--- config.mk ---
export PLATFORM = ihp-sg13g2
export DESIGN_NAME = bcpu_obus_arbiter
export DESIGN_NICKNAME = d
export VERILOG_FILES = /design/src/rtl/bcpu_defs.sv /design/src/rtl/bcpu_rr_arbiter.sv /design/src/rtl/bcpu_obus_arbiter.sv
export SDC_FILE = /design/constraint.sdc
export NUM_CORES = 1
export LEC_CHECK = 0
export BUFFER_PORTS_ARGS = -buffer_cell sg13g2_buf_2
export CORE_MARGIN = 20
export CORE_UTILIZATION = 55
export CTS_BUF_LIST = sg13g2_buf_16
export CTS_CLUSTER_DIAMETER = 30
export DETAILED_ROUTE_END_ITERATION = 12
export PLACE_DENSITY_LB_ADDON = 0.15
export SYNTH_ARGS = -nofsm -noshare
export SYNTH_HDL_FRONTEND = slang
export SYNTH_SLANG_ARGS = --single-unit
--- constraint.sdc ---
create_clock -name i_clk -period 2.3 [get_ports i_clk]
set_input_delay 0.345 -clock i_clk [delete_from_list [all_inputs] [get_ports i_clk]]
set_output_delay 0.345 -clock i_clk [all_outputs]
set_load 0.01 [all_outputs]
--- src/rtl/bcpu_defs.sv ---
// ---------------------------------------------------------------------------
// bcpu_defs
// Shared BCPU definitions.
//   bus_wr_op_t : 2-bit OBUS/IBUS write-operation code (WRITE/SET/RESET/INVERT)
//   obus_req_t  : one OBUS write request (op, addr, data, mask), sized at the
//                 largest supported address/data widths; users zero-extend into
//                 it and truncate back out.
//   obus_apply  : read-modify-write of one register value by one operation.
// ---------------------------------------------------------------------------
package bcpu_defs;

    typedef enum logic [1:0] {
        OP_WRITE  = 2'd0,
        OP_SET    = 2'd1,
        OP_RESET  = 2'd2,
        OP_INVERT = 2'd3
    } bus_wr_op_t;

    // Upper bounds on the OBUS address/data widths carried by obus_req_t.
    localparam int OBUS_ADDR_MAX = 8;
    localparam int OBUS_DATA_MAX = 32;

    typedef struct packed {
        bus_wr_op_t               op;
        logic [OBUS_ADDR_MAX-1:0] addr;
        logic [OBUS_DATA_MAX-1:0] data;
        logic [OBUS_DATA_MAX-1:0] mask;
    } obus_req_t;

    // Purely bitwise, so evaluating at the maximum width and truncating gives
    // the same result as evaluating at any narrower width.
    function automatic logic [OBUS_DATA_MAX-1:0] obus_apply(
        input bus_wr_op_t               op,
        input logic [OBUS_DATA_MAX-1:0] old_v,
        input logic [OBUS_DATA_MAX-1:0] data_v,
        input logic [OBUS_DATA_MAX-1:0] mask_v
    );
        logic [OBUS_DATA_MAX-1:0] res;
        case (op)
            OP_WRITE:  res = (old_v & ~mask_v) | (data_v & mask_v);
            OP_SET:    res = old_v | mask_v;
            OP_RESET:  res = old_v & ~mask_v;
            default:   res = old_v ^ mask_v;
        endcase
        return res;
    endfunction

endpackage

--- src/rtl/bcpu_rr_arbiter.sv ---
// ---------------------------------------------------------------------------
// bcpu_rr_arbiter
// Round-robin arbiter over N requesters. The scan starts at the internal
// pointer and wraps modulo N; the first active request wins. After a grant to
// g the pointer moves to (g+1) mod N; with no requests it holds.
//   i_clk        : clock
//   i_rst_n      : asynchronous active-low reset (pointer -> 0)
//   i_req        : request vector
//   o_grant      : one-hot grant (zero when no request), combinational
//   o_grant_idx  : binary index of the granted requester (0 when none)
//   o_grant_vld  : any grant this cycle
// ---------------------------------------------------------------------------
module bcpu_rr_arbiter #(
    parameter  int N  = 4,
    localparam int PW = (N > 1) ? $clog2(N) : 1
) (
    input  logic          i_clk,
    input  logic          i_rst_n,
    input  logic [N-1:0]  i_req,
    output logic [N-1:0]  o_grant,
    output logic [PW-1:0] o_grant_idx,
    output logic          o_grant_vld
);

    logic [PW-1:0] r_ptr;
    logic [N-1:0]  w_grant;
    logic [PW-1:0] w_idx;
    logic          w_found;

    always_comb begin
        int idx;
        idx     = 0;
        w_grant = '0;
        w_idx   = '0;
        w_found = 1'b0;
        for (int k = 0; k < N; k++) begin
            idx = int'(r_ptr) + k;
            if (idx >= N) idx = idx - N;
            if (!w_found && i_req[idx]) begin
                w_found      = 1'b1;
                w_grant[idx] = 1'b1;
                w_idx        = PW'(idx);
            end
        end
    end

    always_ff @(posedge i_clk or negedge i_rst_n) begin
        if (!i_rst_n) begin
            r_ptr <= '0;
        end else if (w_found) begin
            r_ptr <= (int'(w_idx) == N - 1) ? '0 : w_idx + 1'b1;
        end
    end

    assign o_grant     = w_grant;
    assign o_grant_idx = w_idx;
    assign o_grant_vld = w_found;

endmodule

--- src/rtl/bcpu_obus_arbiter.sv ---
// ---------------------------------------------------------------------------
// bcpu_obus_arbiter
// Shared OBUS output-register bank written by NUM_REQ requesters. One request
// per cycle is granted round-robin; the granted op is applied read-modify-write
// to the addressed register, and the result is reported on the DONE channel
// in the following cycle (same cycle it appears on o_obus_out).
//   i_clk, i_rst_n   : clock, asynchronous active-low reset
//   i_req_valid      : per-requester valid            [NUM_REQ]
//   o_req_ready      : per-requester accept, one-hot or zero
//   i_req_op         : per-requester bus_wr_op_t      [NUM_REQ*2]
//   i_req_addr       : per-requester register address [NUM_REQ*ADDR_WIDTH]
//   i_req_data       : per-requester data (WRITE)     [NUM_REQ*DATA_WIDTH]
//   i_req_mask       : per-requester bit mask         [NUM_REQ*DATA_WIDTH]
//   o_done_valid     : one-cycle completion pulse
//   o_done_id        : completed requester index
//   o_done_value     : register value after the update
//   o_obus_out       : flattened bank, reg k at [k*DATA_WIDTH +: DATA_WIDTH]
// ADDR_WIDTH and DATA_WIDTH must not exceed OBUS_ADDR_MAX / OBUS_DATA_MAX.
// ---------------------------------------------------------------------------
module bcpu_obus_arbiter
    import bcpu_defs::*;
#(
    parameter int                    NUM_REQ          = 4,
    parameter int                    ADDR_WIDTH       = 4,
    parameter int                    DATA_WIDTH       = 16,
    parameter logic [DATA_WIDTH-1:0] OBUS_RESET_VALUE = '0,
    localparam int                   IDW              = $clog2(NUM_REQ),
    localparam int                   NREG             = 2 ** ADDR_WIDTH
) (
    input  logic                          i_clk,
    input  logic                          i_rst_n,
    input  logic [NUM_REQ-1:0]            i_req_valid,
    output logic [NUM_REQ-1:0]            o_req_ready,
    input  logic [NUM_REQ*2-1:0]          i_req_op,
    input  logic [NUM_REQ*ADDR_WIDTH-1:0] i_req_addr,
    input  logic [NUM_REQ*DATA_WIDTH-1:0] i_req_data,
    input  logic [NUM_REQ*DATA_WIDTH-1:0] i_req_mask,
    output logic                          o_done_valid,
    output logic [IDW-1:0]                o_done_id,
    output logic [DATA_WIDTH-1:0]         o_done_value,
    output logic [NREG*DATA_WIDTH-1:0]    o_obus_out
);

    obus_req_t             w_req [NUM_REQ];
    obus_req_t             w_sel;
    logic [NUM_REQ-1:0]    w_grant;
    logic [IDW-1:0]        w_gidx;
    logic                  w_gvld;
    logic                  w_xfer;
    logic [ADDR_WIDTH-1:0] w_addr;
    logic [DATA_WIDTH-1:0] w_new;

    logic [DATA_WIDTH-1:0] r_obus [NREG];
    logic                  r_done_valid;
    logic [IDW-1:0]        r_done_id;
    logic [DATA_WIDTH-1:0] r_done_value;

    // Unpack the flattened request buses into per-requester structs.
    for (genvar gi = 0; gi < NUM_REQ; gi++) begin : g_unpack
        assign w_req[gi].op   = bus_wr_op_t'(i_req_op[gi*2 +: 2]);
        assign w_req[gi].addr = OBUS_ADDR_MAX'(i_req_addr[gi*ADDR_WIDTH +: ADDR_WIDTH]);
        assign w_req[gi].data = OBUS_DATA_MAX'(i_req_data[gi*DATA_WIDTH +: DATA_WIDTH]);
        assign w_req[gi].mask = OBUS_DATA_MAX'(i_req_mask[gi*DATA_WIDTH +: DATA_WIDTH]);
    end

    bcpu_rr_arbiter #(
        .N (NUM_REQ)
    ) u_rr (
        .i_clk       (i_clk),
        .i_rst_n     (i_rst_n),
        .i_req       (i_req_valid),
        .o_grant     (w_grant),
        .o_grant_idx (w_gidx),
        .o_grant_vld (w_gvld)
    );

    // READY is forced low while reset is asserted so no transfer is implied.
    assign o_req_ready = w_grant & {NUM_REQ{i_rst_n}};
    assign w_xfer      = w_gvld & i_rst_n;

    assign w_sel  = w_req[w_gidx];
    assign w_addr = ADDR_WIDTH'(w_sel.addr);
    assign w_new  = DATA_WIDTH'(obus_apply(w_sel.op,
                                           OBUS_DATA_MAX'(r_obus[w_addr]),
                                           w_sel.data, w_sel.mask));

    // Single write port: an op in the next cycle sees this edge's result
    // directly from the bank, so back-to-back same-address ops need no bypass.
    always_ff @(posedge i_clk or negedge i_rst_n) begin
        if (!i_rst_n) begin
            for (int k = 0; k < NREG; k++) r_obus[k] <= OBUS_RESET_VALUE;
        end else if (w_xfer) begin
            r_obus[w_addr] <= w_new;
        end
    end

    always_ff @(posedge i_clk or negedge i_rst_n) begin
        if (!i_rst_n) begin
            r_done_valid <= 1'b0;
            r_done_id    <= '0;
            r_done_value <= '0;
        end else begin
            r_done_valid <= w_xfer;
            if (w_xfer) begin
                r_done_id    <= w_gidx;
                r_done_value <= w_new;
            end
        end
    end

    for (genvar gi = 0; gi < NREG; gi++) begin : g_flat
        assign o_obus_out[gi*DATA_WIDTH +: DATA_WIDTH] = r_obus[gi];
    end

    assign o_done_valid = r_done_valid;
    assign o_done_id    = r_done_id;
    assign o_done_value = r_done_value;

endmodule

==> flow_metrics.env <==
export IMPL_status="finished, violations left"
export IMPL_violations="fanout limit"
export IMPL_grt_pass1_wl_um=113400
export IMPL_synth_ff_type="dfrbpq_1"
export IMPL_ioPinCount=437
export IMPL_grt_max_degree=17
export IMPL_drive_above_1_share_pct=37.48
export IMPL_clock_skew_final_ps=7.634
export IMPL_min_period_ps=2276
export IMPL_finalHoldViolCount=0
export IMPL_drv_slew=0
export IMPL_synth_largest_area_cell="dfrbpq_1"
export IMPL_dpl_cell_area_mm2=0.03450
export IMPL_drt_wl_total_um=80170
export IMPL_ys_warn_count=1
export IMPL_area_growth_synth_to_final_pct=37.56
export IMPL_r2r_setup_slack_ps=20
export IMPL_cpMaxStageDelayCell="mux4_1"
export IMPL_cts_max_level=4
export IMPL_fin_nets=2122
export IMPL_synthDominantCellAreaShare_pct=47.26
export IMPL_cp_data_required_time_ps=2480
export IMPL_finalPower_mw=32.33
export IMPL_cts_sinks=277
export IMPL_route_detailed_wl_per_inst_um=39.75
export IMPL_core_mm2=0.05085
export IMPL_cp_cell_sequence="mux2_1, o21ai_1, or2_2, buf_8, mux4_1, buf_8, mux4_1, mux2_2, a221oi_1, nor4_2, buf_4, mux2_1"
export IMPL_worst_path_largest_cell_delay_ps=270
export IMPL_ys_top_cells_by_area="dfrbpq_1 47%, mux2_1 16%, mux4_1 14%"
export IMPL_avgSynthCellArea_um2=22.70
export IMPL_routabilityCongestion=0.6081
export IMPL_syn_inst=1265
export IMPL_synth_common_cells="277 x dfrbpq_1, 257 x mux2_1, 163 x inv_1"
export IMPL_viasPerCell=6.299
export IMPL_yosysSeqAreaShare_pct=47.26
export IMPL_synth_distinct_cells=36
export IMPL_grt_antenna_before_repair=0
export IMPL_port_buffers=436
export IMPL_cts_buffers=89
export IMPL_ir_drop_uv=9670
export IMPL_rows=59
export IMPL_tns_ps=0
export IMPL_clkLatencyLatePin_ps=310
export IMPL_grt_pass1_vias=13080
export IMPL_worstSetupEndpointType="flop"
export IMPL_cts_buffer_depth=3
export IMPL_cts_root_buf="buf_16"
export IMPL_drv_cap=0
export IMPL_finalHoldWorstSlack_ps=284.6
export IMPL_initial_utilization_pct=56.46
export IMPL_die_area_mm2=0.07208
export IMPL_drtAntennaViolNets=0
export IMPL_setup_viol=0
export IMPL_synth_most_common_cell="dfrbpq_1"
export IMPL_tightest_slew_ps=258.0
export IMPL_nFillCells=1923
export IMPL_dr_pass1_iters=5
export IMPL_final_util_pct=77.67
export IMPL_tapCellCount=0
export IMPL_die_x_um=268.5
export IMPL_cp_max_fo=8
export IMPL_drt_iter0_markers=825
export IMPL_leakage_nw=1136
export IMPL_grt_overflow=0
export IMPL_drv_fanout=1
export IMPL_synth_seq_cells=277
export IMPL_vias=12710
export IMPL_post_route_period_util_pct=98.96
export IMPL_hold_buffers=0
export IMPL_netlist_area_mm2=0.02871
export IMPL_n_antenna_cell=0
export IMPL_die_y_um=268.5
export IMPL_hold_path_class="flop to flop"
export IMPL_critPathArrivalTime_ps=2460
export IMPL_drc=0
export IMPL_syn_num_nets=1423
export IMPL_worstSetupStartpointType="flop"
export IMPL_cts_tree="done"
export IMPL_dp_hpwl_um=63490
export IMPL_crit_type="flop to flop"
export IMPL_fin_area_mm2=0.03949
export IMPL_fmax_mhz=439.4
export IMPL_power_density_mw_per_mm2=818.6
export IMPL_clk_pin_slew_ps=20
export IMPL_maxSlewHeadroom_pct=89.71
export IMPL_grt_usage_pct=14.12
-- power by group --
part,internal (mW),total (mW),switching (mW)
registers,9.81,11.1,1.31
clock network,6.26,8.54,2.27
logic,6.93,12.7,5.75
total,23.0,32.3,9.33
-- final timing paths --
path | from | cells after the start | end
max in group asynchronous | i_rst_n | 6 | o_obus_out[62]
worst min-delay path | o_done_id[0] | 2 | o_done_id[0]
worst max-delay path | u_rr.r_ptr[1] | 12 | o_obus_out[149]
min in group asynchronous | i_rst_n | 2 | o_obus_out[224]
worst min register to register | o_done_id[0] | 2 | o_done_id[0]
worst max register to register | u_rr.r_ptr[1] | 12 | o_obus_out[149]
-- sequential cells by signal, summed over array words and instances (netlist names) --
signal and flops:
o_done_value 16, u_rr.r_ptr 2, o_done_id 2, o_done_valid 1, o_obus_out 256
-- cells in the final DEF, fill, tap and decap left out, types with 6 or more instances in the layout --
cell        n
or2_1      19
buf_8      74
dfrbpq_1  276
mux4_1    106
buf_16    114
buf_4      28
buf_1     151
nor2_1     32
buf_2     466
a21o_1     12
inv_2      14
nor2b_2    12
nand3_1     6
and3_1     14
inv_4      11
mux2_2     10
and2_1     15
mux2_1    256
nand2_1    57
nor3_2     16
inv_1     185
a21oi_1    29
nand3b_1    7
nor3_1     24
o21ai_1    53
-- worst max-delay path, delay by kind of cell, from the launching register on --
kind	cells	cell delay, ps
AO/OA/AOI/OAI	2	220
buffers and inverters	3	420
flip-flops	1	210
multiplexers	5	900
AND/OR/NAND/NOR	2	400
-- stage by stage --
stage	setup slack, ps	instances
6_report	23.91	2017
5_1_grt	-48.05	2017
4_1_cts	13.22	2000
3_5_place_dp	-179.3	1855
3_3_place_gp	-182.4	1855
2_1_floorplan	220.0	1265
-- final cells by class --
type,instances,area (um2),area share (%)
Inverter,164,894.5,2.265
Clock inverter,46,333.9,0.8453
Multi-Input combinational cell,697,12050,30.50
Clock buffer,98,4445,11.26
Sequential cell,277,13570,34.36
Timing Repair Buffer,735,8201,20.77
-- logic make-up after synthesis --
group	count (synthesis)	synth area share [%]
mux	372	30.93
buf+inv	291	10.89
flops	277	47.26
simple gates	220	7.274
compound gates	105	3.640
-- layer usage --
metal,share of wire [%],vias to the layer above,global-route usage (%),routed length (um)
Metal5,0.057,-,0,46
Metal4,3.5,5,0.3390,2806
Metal3,44,397,22.18,35310
Metal2,52,6117,35.34,42010
Metal1,-,6186,-,-
-- what timing repair did --
item,in CTS,in global routing
endpoints found under the hold margin,0,0
gates resized for setup,4,10
pin swaps,2,8
setup endpoints to repair,12,92
setup buffers,2,17
No activity file was read; power rests on OpenSTA's default activity.
